File: src/rtl/fp_sqrt_mant_core.sv
// -----------------------------------------------------------------------------
// fp_sqrt_mant_core
//
// Iterative radix-2 restoring integer square root for the mantissa datapath.
// Produces one root bit per clock. A requester pulses start_i with a
// 2*ROOT_WIDTH-bit radicand and then waits for the single-cycle done_o pulse.
// Exponent, sign and special cases are handled by the front end.
//
// Handshake: start_i is a request strobe that is accepted only on an edge
// where the engine is in IDLE or DONE; in CALC it is ignored (not queued).
// done_o is high for exactly one cycle per accepted, non-aborted request, and
// root_o/rem_o/sticky_o are valid from that cycle until the next completion.
//
// Ports:
//   clk_i        clock, all state updates on the rising edge
//   reset_i      synchronous, active-high reset (aborts any running operation)
//   start_i      request strobe
//   radicand_i   unsigned radicand, sampled on the accepting edge only
//   busy_o       high while iterating (CALC)
//   done_o       single-cycle result-valid pulse
//   root_o       floor(sqrt(radicand))
//   rem_o        radicand - root^2
//   sticky_o     OR of rem_o (inexact indicator)
//   dbg_state_o  current FSM state (IDLE=0, CALC=1, DONE=2)
// -----------------------------------------------------------------------------
module fp_sqrt_mant_core #(
    parameter int ROOT_WIDTH = 26
) (
    input  logic                      clk_i,
    input  logic                      reset_i,
    input  logic                      start_i,
    input  logic [2*ROOT_WIDTH-1:0]   radicand_i,
    output logic                      busy_o,
    output logic                      done_o,
    output logic [ROOT_WIDTH-1:0]     root_o,
    output logic [ROOT_WIDTH:0]       rem_o,
    output logic                      sticky_o,
    output logic [1:0]                dbg_state_o
);

    localparam int RW   = ROOT_WIDTH;
    localparam int DW   = 2 * ROOT_WIDTH;
    localparam int REMW = ROOT_WIDTH + 2;
    localparam int CW   = $clog2(ROOT_WIDTH) + 1;

    typedef enum logic [1:0] {
        S_IDLE = 2'd0,
        S_CALC = 2'd1,
        S_DONE = 2'd2
    } state_t;

    state_t            r_state;
    logic [CW-1:0]     r_cnt;
    logic [DW-1:0]     r_rad;
    logic [REMW-1:0]   r_rem;
    logic [RW-1:0]     r_root;
    logic              r_done;
    logic [RW-1:0]     r_root_out;
    logic [RW:0]       r_rem_out;
    logic              r_sticky;

    logic              w_accept;
    logic [REMW-1:0]   w_r_shift;
    logic [REMW-1:0]   w_trial;
    logic              w_ge;
    logic [REMW-1:0]   w_r_next;
    logic [RW-1:0]     w_q_next;

    // A new request is taken only when no operation is running.
    assign w_accept = start_i && ((r_state == S_IDLE) || (r_state == S_DONE));

    // One restoring step. The partial remainder never exceeds twice the
    // partial root, so shifting it left by two cannot lose set bits in the
    // REMW-bit register, and the trial value (Q<<2)|1 fits the same width.
    assign w_r_shift = (r_rem << 2) | {{(REMW-2){1'b0}}, r_rad[DW-1:DW-2]};
    assign w_trial   = {r_root, 2'b01};
    assign w_ge      = (w_r_shift >= w_trial);
    assign w_r_next  = w_ge ? (w_r_shift - w_trial) : w_r_shift;
    // The root's top bit is always zero before the final step, so it can be
    // shifted out freely.
    assign w_q_next  = {r_root[RW-2:0], w_ge};

    always_ff @(posedge clk_i) begin
        if (reset_i) begin
            r_state    <= S_IDLE;
            r_cnt      <= '0;
            r_rad      <= '0;
            r_rem      <= '0;
            r_root     <= '0;
            r_done     <= 1'b0;
            r_root_out <= '0;
            r_rem_out  <= '0;
            r_sticky   <= 1'b0;
        end else begin
            r_done <= 1'b0;
            if (w_accept) begin
                // Result registers are deliberately left untouched here so
                // the previous answer stays visible until the next done.
                r_rad   <= radicand_i;
                r_rem   <= '0;
                r_root  <= '0;
                r_cnt   <= CW'(RW - 1);
                r_state <= S_CALC;
            end else begin
                case (r_state)
                    S_IDLE: begin
                        r_state <= S_IDLE;
                    end
                    S_CALC: begin
                        r_rem  <= w_r_next;
                        r_root <= w_q_next;
                        r_rad  <= {r_rad[DW-3:0], 2'b00};
                        if (r_cnt == '0) begin
                            r_root_out <= w_q_next;
                            r_rem_out  <= w_r_next[RW:0];
                            r_sticky   <= |w_r_next[RW:0];
                            r_done     <= 1'b1;
                            r_state    <= S_DONE;
                        end else begin
                            r_cnt <= r_cnt - 1'b1;
                        end
                    end
                    S_DONE: begin
                        r_state <= S_IDLE;
                    end
                    default: begin
                        r_state <= S_IDLE;
                    end
                endcase
            end
        end
    end

    assign busy_o      = (r_state == S_CALC);
    assign done_o      = r_done;
    assign root_o      = r_root_out;
    assign rem_o       = r_rem_out;
    assign sticky_o    = r_sticky;
    assign dbg_state_o = r_state;

endmodule

File: config.mk
export PLATFORM = asap7
export DESIGN_NAME = fp_sqrt_mant_core
export DESIGN_NICKNAME = d
export VERILOG_FILES = /design/src/rtl/fp_sqrt_mant_core.sv
export SDC_FILE = /design/constraint.sdc
export NUM_CORES = 1
export LEC_CHECK = 0
export BUFFER_PORTS_ARGS = -buffer_cell BUFx2_ASAP7_75t_R
export CORE_AREA = 1 1 17.4 17.6
export CORNER = BC
export DETAILED_ROUTE_END_ITERATION = 12
export DIE_AREA = 0 0 18.4 18.6
export PLACE_DENSITY_LB_ADDON = 0.2
export RECOVER_POWER = 25
export SKIP_CTS_REPAIR_TIMING = 1
export SLEW_MARGIN = 20
export SYNTH_ARGS = -nofsm -noshare
export SYNTH_HDL_FRONTEND = slang
export SYNTH_SLANG_ARGS = --single-unit
File: constraint.sdc
# times in ps, capacitances in fF
create_clock -name clk_i -period 315 [get_ports clk_i]
set_clock_uncertainty 10 [all_clocks]
set_input_delay 15.75 -clock clk_i [delete_from_list [all_inputs] [get_ports clk_i]]
set_output_delay 15.75 -clock clk_i [all_outputs]
set_load 1 [all_outputs]
Yosys cells after proc, flatten, opt, wreduce, memory -nomap -nowiden
Index checks and enable logic that the tools add are counted.
{ "word_totals": {"elab_cells": 43, "in_bits": 55, "out_inout_bits": 58, "reg_bits": 167} }
{ "classes": {"magnitude_cmp": 1, "addsub": 2, "reduce_logical": 11, "eq_ne": 4, "bitwise_logic": 4, "n_mux": 10} }
{ "ops": {"columns": ["op", "n"], "rows": [
  ["2-to-1 mux 52 bit", 2],
  ["greater-or-equal comparator 28 bit", 1],
  ["OR 28 x 2 -> 28 bit", 1],
  ["2-to-1 mux 27 bit", 1],
  ["OR reduction 27 bit", 1],
  ["subtractor 27 bit", 1],
  ["2-to-1 mux 5 bit", 3],
  ["logical NOT 6 bit", 1],
  ["subtractor 6 x 1 -> 6 bit, second input constant", 1],
  ["2-to-1 mux 1 bit", 4],
  ["AND reduction 2 bit", 2],
  ["!= test 3 x 1 -> 1 bit, second input constant", 1],
  ["inverter 1 bit", 3],
  ["AND reduction 3 bit", 1],
  ["OR reduction 3 bit", 1],
  ["== test 2 x 1 -> 1 bit, second input constant", 1],
  ["== test 2 bit, second input constant", 1],
  ["logical NOT 2 bit", 1],
  ["!= test 2 bit, second input constant", 1],
  ["nonzero test 2 bit", 1],
  ["OR reduction 2 bit", 1],
  ["logical AND 1 bit", 1],
  ["logical OR 1 bit", 1]
]} }

Logic depth before layout (Yosys ltp)
Gate-level depths: netlist of the first run.
{ "logic_depth": {"depth_word": 5, "depth_mapped": 14, "depth_no_buf": 12} }

Least setup slack after synthesis of the first run
Ideal clock, no wire load.
{ "synth_path": {"path_kind": "register -> register", "startpoint": "register r_rem[5]", "endpoint": "register r_sticky (netlist: sticky_o)", "setup_time_ps": 12.9, "period_less_slack_ps": 329.1, "required_time_ps": 292.1, "path_buffers": 2, "slack_ps": -14.1, "t_arrival_ps": 306.1, "stages_incl_launch_ff": 14, "cell_sequence": "DFFHQNx1 -> XOR2x2 -> OR4x1 -> AO31x2 -> AO21x2 -> NAND2x2 -> AO221x1 -> BUFx6f -> BUFx12f -> AND3x4 -> OA211x2 -> AND5x1 -> AND4x1 -> AOI221x1"} }
{ "synth_via": {"elab_chain_len": 4, "elab_cells_between_ends": 5, "cone_classes": "add/sub: 1; order compare: 1; mux: 1; bitwise: 1; reduce/logical: 1"} }
{ "synth_rtl": {"columns": ["element", "line", "text"], "rows": [
  ["start, declared", "55", "logic [REMW-1:0] r_rem;"],
  ["start signal, assigned", "110", "r_rem <= w_r_next;"],
  ["OR 28 x 2 -> 28 bit (*)", "75", "assign w_r_shift = (r_rem << 2) | {{(REMW-2){1'b0}}, r_rad[DW-1:DW-2]};"],
  ["subtractor 27 bit or greater-or-equal comparator 28 bit (tied branches)", "78, 77", null],
  ["2-to-1 mux 27 bit (*)", "78", "assign w_r_next = w_ge ? (w_r_shift - w_trial) : w_r_shift;"],
  ["OR reduction 27 bit (*)", "116", "r_sticky <= |w_r_next[RW:0];"],
  ["end signal, assigned", "116", null],
  ["end, declared", "60", "logic r_sticky;"]
]} }
Mark *: on every way between the ends. The rest lies on a longest branch, timed or not.
A chain may end at the register's enable or synchronous reset.

Final worst setup path of the first run
{ "layout_path": {"startpoint": "register r_root[3]", "endpoint": "register r_sticky (netlist: sticky_o)"} }
{ "layout_via": {"elab_chain_len": 3, "elab_cells_between_ends": 4, "cone_classes": "add/sub: 1; order compare: 1; mux: 1; reduce/logical: 1"} }
{ "layout_rtl": {"columns": ["element", "line", "text"], "rows": [
  ["start, declared", "56", "logic [RW-1:0] r_root;"],
  ["start signal, assigned", "111", "r_root <= w_q_next;"],
  ["subtractor 27 bit or greater-or-equal comparator 28 bit (tied branches)", "78, 77", null],
  ["2-to-1 mux 27 bit (*)", "78", null],
  ["OR reduction 27 bit (*)", "116", null]
]} }
Marked as above.

==> results.cfg, run 1 <==
[yosys]
ys_seq_elements = 167
yosysSeqAreaShare_pct = 34.3
ys_types = 49
async_reset_ff_share_pct = 0
postSynthAreaPerCell_um2 = 0.127
syn-num-nets = 1172
synth_area_um2 = 142
synth_top_flop_cell = DFFHQNx1
ys_warn_count = 1
syn_inst = 1116

[global_route]
grt_pass1_vias = 10300
m3_usage_pct = 23.9
grt_overflow_total = 0
grt_max_degree = 59
grt-busiest-layer = M2
globalRoutem4Util_pct = 2.73
grtUsageTotal_pct = 11.3
grt_first_pass_wirelength_um = 5050
grt_use_m2_pct = 25.7

[hold_path]
holdPathStages = 7
hp-class = input port to flop
min_to = r_rad[28]
min-delay-start = radicand_i[28]

[run_status]
failed_checks = setup timing
status = finished, violations left

[power_and_ir_drop]
p_leak_nw = 126
power_w = 0.00335
peakVddDrop_uv = 7630
p_per_area_nw_per_um2 = 18200

[placement]
hpwl_um = 2350
place_congestion = 0.630
port_buffers = 112

[timing]
hold_viol_final = 0
final.setup.worst_slack_ps = -16.0
tightest_slew_ps = 164
final-setup-viol-count = 6
fin_setup_tns_ps = -45.1
rsz0062_at_grt = true
fin_crit_ps = 331
slew_violations = 0
max_freq_ghz = 3.02
fin_crit_sh_pct = 105
slew_headroom_pct = 48.8

[critical_path]
worstPathArrival_ps = 379
critPathSlowestCell = DFFHQNx1
endpoint_kind = flop
critPathMaxFanout = 11
cp_slowest_stage_delay_ps = 51
worstRegToRegCells = 12
reg2reg_slack_ps = -16
reg2reg_to = sticky_o
required_ps = 363
r2r_start = r_root[3]
setup.worst_path.class = flop to flop
crit_chain = XOR2x2 -> OR4x1 -> AO31x2 -> AO21x2 -> NAND2x2 -> AO221x2 -> BUFx4f -> AND3x1 -> OA22x2 -> AND5x1 -> AND4x1 -> AOI221x1
critPathLaunchType = flop

[die]
io_pins = 113
dieHeight_um = 18.6
start_util_pct = 52.6
dieWidth_um = 18.4
row_count = 61
die_area_um2 = 342
core_area_um2 = 269

[final_layout]
num_antenna_cells = 0
syn2layout_area_growth_pct = 29.9
seqCellArea_um2 = 48.8
layout_common_cells = BUFx2 (298), BUFx3 (164), DFFHQNx1 (162)
drive_above_1_share_pct = 52.9
layout_commonest_cell = BUFx2
multi_input_area_um2 = 80.3
fillers = 1377
fin_nets = 1589

[detailed_routing]
vias = 12200
m2_length_um = 1300
antenna_left = 0
wl_per_cell_um = 2.11
first_pass_iters = 6
avgViaCountPerCell = 7.33
drcViolationCount = 0
dr_wl_m4_um = 314
drt_iter0_drc = 366
wl_um = 3530
route.m3.wl_um = 1830

[clock_network]
cts_sinks = 167
cts_tree = built
htreeDepth = 4
path_clk_slew_ps = 18
clockBufferDepth = 2
root_buffer = BUFx4
cts_made_buffers = 17
clkLatencyLatePin_ps = 67

[flow_run]
cap_violations = 0
synthesized netlist by cell type (6+ instances only):
library cell | count | area share [%]
AND2x2 | 70 | 4.3
AND3x1 | 33 | 2.0
AND4x1 | 7 | 0.50
AO21x1 | 87 | 5.4
AO221x1 | 41 | 4.2
AO22x1 | 11 | 1.0
AO31x2 | 6 | 0.99
AOI211x1 | 6 | 0.74
AOI21x1 | 65 | 5.3
BUFx2 | 65 | 3.3
DFFHQNx1 | 167 | 34
INVx1 | 163 | 5.0
MAJx2 | 10 | 0.93
NAND2x1 | 74 | 4.6
OA211x2 | 112 | 9.2
OA21x2 | 26 | 1.9
OAI21x1 | 8 | 0.66
OR2x2 | 12 | 0.74
OR3x1 | 32 | 2.0
OR4x1 | 8 | 0.58
XNOR2x2 | 48 | 5.4
XOR2x2 | 7 | 0.79
through the flow:
step                setup WS [ps]  cells  area, um^2  hold WS, ps  util, %
finish                      -16.0   1668         184        0.969     68.3
global route                -22.4   1668         184       -0.374     68.3
detailed placement          -15.7   1441         163         25.7     60.4
floorplan                   -7.64   1116         142         16.8        -
CTS                         -15.5   1473         169        -40.7     62.9
global placement            -10.8   1441         163         25.3     60.4
cell families after synthesis:
| logic type | share of synthesized area, % |
|---|---|
| AO/OA/AOI/OAI | 32.0 |
| AND/OR/NAND/NOR | 16.7 |
| adder cells (fa/ha/maj) | 1.07 |
| XOR/XNOR | 6.59 |
| flip-flops | 34.3 |
| buffers and inverters | 9.32 |
power breakdown:
part | internal, W | switching (W) | leakage [nW]
Clock | 0.000348 | 0.000391 | 4.76
Combinational | 0.000909 | 0.000734 | 94.2
Sequential | 0.000914 | 0.0000510 | 27.4
Total | 0.00217 | 0.00118 | 126
sequential cells by signal (all words and copies together), names as in the netlist, 2 cells and up:
signal and count:
r_rad 52, rem_o 27, r_rem 26, r_root 26, root_o 26, r_cnt 6
dbg_state_o 2
critical path: cells and delay by family, from the launching register on:
kind | cells | cell delay [ps]
AO/OA/AOI/OAI | 5 | 97
XOR/XNOR | 1 | 25
buffers and inverters | 1 | 22
flip-flops | 1 | 51
AND/OR/NAND/NOR | 5 | 115
worst max-delay path by stage:
stage | cells past startpoint | start | endpoint | slack (ps)
5_1_grt | 13 | r_root[3] | sticky_o | -22
6_report | 12 | r_root[3] | sticky_o | -16
3_3_place_gp | 13 | r_root[12] | sticky_o | -11
3_5_place_dp | 13 | r_root[12] | sticky_o | -16
4_1_cts | 13 | r_root[12] | sticky_o | -16
2_1_floorplan | 13 | r_root[5] | sticky_o | -8
final cells by class:
type | count | share of cell area, %
multi-input combinational | 711 | 43.6
sequential | 167 | 26.5
timing repair buffer | 472 | 20.3
inverter | 164 | 3.94
tap | 122 | 1.93
clock inverter | 15 | 1.84
clock buffer | 17 | 1.83
layer usage:
metal / vias to the layer above / share of wire, %
M3: 744 / 52
M2: 6661 / 37
M6: 0 / 0
M5: 0 / 2.4
M1: 4718 / -
M4: 102 / 8.9
M7: - / 0
No activity file was read; power rests on OpenSTA's default activity.
==> run 2, diff against run 1 <==
--- a/config.mk
+++ b/config.mk
@@ -10,6 +10,7 @@
 export CORNER = BC
 export DETAILED_ROUTE_END_ITERATION = 12
 export DIE_AREA = 0 0 18.4 18.6
+export HOLD_SLACK_MARGIN = 5.0
 export PLACE_DENSITY_LB_ADDON = 0.2
 export RECOVER_POWER = 25
 export SKIP_CTS_REPAIR_TIMING = 1
==> results.cfg, run 2 (synthesized netlist as in run 1, its figures left out) <==
[hold_path]
min-delay-start = radicand_i[0]
hp-class = input port to flop

[placement]
dp.cells = 1441
hpwl_um = 2350
port_buffers = 112
dp_slack_ps = -15.7
place_congestion = 0.630

[clock_network]
clockBufferDepth = 2
path_clk_slew_ps = 16
clkLatencyLatePin_ps = 67
cts_tree = built
htreeDepth = 4
cts_sinks = 167
root_buffer = BUFx4
cts_made_buffers = 17

[die]
io_pins = 113
row_count = 61
core_area_um2 = 269
dieWidth_um = 18.4
dieHeight_um = 18.6
start_util_pct = 52.6
die_area_um2 = 342

[timing]
tightest_slew_ps = 170
max_freq_ghz = 3.03
final.setup.worst_slack_ps = -15.3
slew_violations = 0
hold_ws_ps = 7.54
hold_viol_final = 0
final-setup-viol-count = 5
slew_headroom_pct = 46.9
rsz0062_at_grt = true
fin_crit_sh_pct = 105
fin_crit_ps = 330

[critical_path]
worstPathArrival_ps = 378
cp-endpoint = sticky_o
reg2reg_slack_ps = -15
crit_start = r_root[3]
critPathLaunchType = flop
endpoint_kind = flop
reg2reg_to = sticky_o
critPathMaxFanout = 11
r2r_start = r_root[3]
required_ps = 363
setup.worst_path.class = flop to flop
worstRegToRegCells = 12

[run_status]
status = finished, violations left
failed_checks = setup timing

[final_layout]
layout_common_cells = BUFx2 (326), BUFx3 (164), DFFHQNx1 (162)
top_register = r_rad
instances_no_fill = 1696
drive_above_1_share_pct = 53.7
syn2layout_area_growth_pct = 31.3
fillers = 1334
num_antenna_cells = 0
layout_commonest_cell = BUFx2
fin_nets = 1617
largest_reg_flops = 52

[detailed_routing]
vias = 12400
wl_per_cell_um = 2.10
first_pass_iters = 4
avgViaCountPerCell = 7.30
drcViolationCount = 0
drt_iter0_drc = 405
antenna_left = 0
wl_um = 3560

[power_and_ir_drop]
power_w = 0.00336
p_per_area_nw_per_um2 = 18100
peakVddDrop_uv = 7620
p_leak_nw = 128

[global_route]
grt_max_degree = 59
grt_pass1_vias = 10300
grtUsageTotal_pct = 11.3
grt_first_pass_wirelength_um = 5050
grt_overflow_total = 0

[flow_run]
cap_violations = 0
-- run 2: changes by cell type in the layout (fill, tap and decap cells not counted), sizes merged --
| cell | before | now |
|---|---|---|
| BUF | 489 | 517 |
-- run 2: where the power goes --
part | internal (W) | switching [W]
Clock | 0.000348 | 0.000392
Combinational | 0.000920 | 0.000737
Sequential | 0.000914 | 0.0000512
-- run 2: layout make-up --
class | count | area, um^2 | area share (%)
clock buffers | 17 | 3.37 | 1.81
clock inverters | 15 | 3.40 | 1.82
inverters | 164 | 7.26 | 3.90
multi-input cells | 711 | 80.3 | 43.1
flip-flops and latches | 167 | 48.8 | 26.2
well taps | 122 | 3.56 | 1.91
repair buffers | 500 | 39.5 | 21.2
-- run 2: how the worst min path moves through the flow --
| stage | end | depth (start not counted) |
|---|---|---|
| finish | r_rad[0] | 6 |
| global route | r_rad[0] | 6 |
| CTS | r_rad[0] | 2 |
| detailed placement | r_rad[31] | 1 |
| global placement | r_rad[5] | 1 |
| floorplan | r_rad[0] | 1 |
-- run 2: routing by layer --
metal	share of wire, %	wire [um]	up-vias	GRT usage [%]
M7	0	0	-	0
M6	0	0	0	0
M5	2.5	90	0	2.39
M4	9.2	327	102	2.73
M3	52	1850	802	23.9
M2	36	1290	6697	25.7
M1	-	-	4774	-
-- run 2: per-stage QoR --
step | instance area, um^2 | utilization, % | TNS [ps]
6_report | 186 | 69.1 | -41.2
5_1_grt | 186 | 69.1 | -85.0
3_3_place_gp | 163 | 60.4 | -11.2
3_5_place_dp | 163 | 60.4 | -17.9
4_1_cts | 169 | 62.9 | -16.9
2_1_floorplan | 142 | - | -7.64
-- run 2: worst max-delay path: stages (launching register included) --
cell and delay [ps]:
DFFHQNx1 50, XOR2x2 25, OR4x1 27, AO31x2 17, AO21x2 20, NAND2x2 9, AO221x2 30, BUFx4f 22
AND3x1 22, OA22x2 18, AND5x1 30, AND4x1 26, AOI221x1 12
==> run 3, diff against run 2 <==
--- a/config.mk
+++ b/config.mk
@@ -10,9 +10,10 @@
 export CORNER = BC
 export DETAILED_ROUTE_END_ITERATION = 12
 export DIE_AREA = 0 0 18.4 18.6
-export HOLD_SLACK_MARGIN = 5.0
+export HOLD_SLACK_MARGIN = 15.0
 export PLACE_DENSITY_LB_ADDON = 0.2
 export RECOVER_POWER = 25
+export REMOVE_ABC_BUFFERS = 1
 export SKIP_CTS_REPAIR_TIMING = 1
 export SLEW_MARGIN = 20
 export SYNTH_ARGS = -nofsm -noshare
==> results.cfg, run 3 (synthesized netlist as in run 1, its figures left out) <==
[run_status]
status = finished, violations left
failed_checks = setup timing

[clock_network]
clkLatencyLatePin_ps = 69
clockBufferDepth = 2
cts_made_buffers = 17
htreeDepth = 4
cts_tree = built
root_buffer = BUFx4
path_clk_slew_ps = 18
cts_sinks = 167

[timing]
fin_setup_tns_ps = -11.7
fin_crit_ps = 327
hold_viol_final = 0
slew_headroom_pct = 49.7
slew_violations = 0
tightest_slew_ps = 161
final-setup-viol-count = 1
rsz0062_at_grt = true
max_freq_ghz = 3.06
final.setup.worst_slack_ps = -11.7
fin_crit_sh_pct = 104

[detailed_routing]
wl_um = 3740
wl_per_cell_um = 2.13
route.m3.wl_um = 1980
drt_iter0_drc = 288
avgViaCountPerCell = 7.20
dr_wl_m4_um = 358
antenna_left = 0
drcViolationCount = 0
first_pass_iters = 4
m2_length_um = 1320
vias = 12700

[final_layout]
multi_input_area_um2 = 80.1
syn2layout_area_growth_pct = 34.1
seqCellArea_um2 = 48.7
top_register = r_rad
largest_reg_flops = 52
num_antenna_cells = 0
layout_common_cells = BUFx2 (381), BUFx3 (174), DFFHQNx1 (166)
fin_nets = 1680
fillers = 1271
drive_above_1_share_pct = 55.4
layout_commonest_cell = BUFx2

[die]
start_util_pct = 52.6
core_area_um2 = 269
dieWidth_um = 18.4
die_area_um2 = 342
row_count = 61
io_pins = 113
dieHeight_um = 18.6

[global_route]
grt_first_pass_wirelength_um = 5030
grtUsageTotal_pct = 11.2
grt_pass1_vias = 10200
grt_max_degree = 59
grt_overflow_total = 0

[critical_path]
worstRegToRegCells = 13
endpoint_kind = flop
cp_slowest_stage_delay_ps = 49
required_ps = 362
critPathSlowestCell = DFFHQNx1
crit_chain = XOR2x2 -> OR4x1 -> AO31x2 -> AO21x2 -> NAND2x2 -> BUFx3 -> AOI221x1 -> BUFx6f -> AO31x2 -> XNOR2x2 -> AND5x1 -> AND4x1 -> AOI221x1
path_buf_inv = 2
cp_top_family = simple AND/OR/NAND/NOR gates
worstPathArrival_ps = 374
critPathLaunchType = flop
critPathMaxFanout = 5
cp.depth = 13
setup.worst_path.class = flop to flop

[power_and_ir_drop]
power_w = 0.00337
p_per_area_nw_per_um2 = 17700
peakVddDrop_uv = 7400
p_leak_nw = 131

[hold_path]
holdPathStages = 5
hp-class = input port to flop

[flow_run]
cap_violations = 0

[placement]
hpwl_um = 2340
place_congestion = 0.619
port_buffers = 112
run 3: changes by cell type in the layout (fill, tap and decap cells not counted), moves of 2 or more:
| cell | delta |
|---|---|
| AND2x2 | +5 |
| AND2x4 | -5 |
| BUFx2 | +55 |
| BUFx3 | +10 |
| DFFHQNx1 | +4 |
| DFFHQNx2 | -4 |
| INVx3 | -2 |
| INVx5 | +3 |
run 3: through the flow:
stage          setup slack (ps)  instance area (um^2)  hold WS (ps)  instances  util, %
3_3_place_gp              -11.5                   163          25.4       1452     60.6
6_report                  -11.7                   190          14.3       1759     70.5
3_5_place_dp              -13.7                   163          25.8       1452     60.6
2_1_floorplan              -474                   136         0.484       1042        -
5_1_grt                   -20.7                   190          16.1       1759     70.5
4_1_cts                   -11.2                   170         -42.4       1484     62.9
run 3: tightest hold or removal path, stage by stage:
cell and delay, ps:
BUFx2 10, BUFx2 13, BUFx2 12, BUFx3 40, AOI21x1 13
run 3: where the power goes:
part | switching (W) | internal (W) | leakage [nW]
clock | 0.000381 | 0.000346 | 4.59
combinational | 0.000744 | 0.000933 | 98.8
sequential | 0.0000509 | 0.000913 | 27.3
run 3: cell type report:
| class | count | share of cell area (%) |
|---|---|---|
| Sequential cell | 167 | 25.6 |
| Timing Repair Buffer | 563 | 23.3 |
| Clock inverter | 14 | 1.49 |
| Clock buffer | 18 | 1.81 |
| Multi-Input combinational cell | 711 | 42.1 |
| Inverter | 164 | 3.83 |
| Tap cell | 122 | 1.87 |
run 3: path summary, 6_finish.rpt:
check	from	to	slack [ps]
hold reg to reg	rem_o[2]	rem_o[2]	31
hold / removal	reset_i	r_cnt[3]	14
setup reg to reg	r_rem[4]	sticky_o	-12
setup / recovery	r_rem[4]	sticky_o	-12
run 3: per-layer routing:
metal / part of all wire (%) / track usage [%]
M2: 35 / 25.6
M3: 53 / 23.7
M4: 9.6 / 3.12
M5: 2.2 / 2.08
M6: 0 / 0
M7: 0 / 0
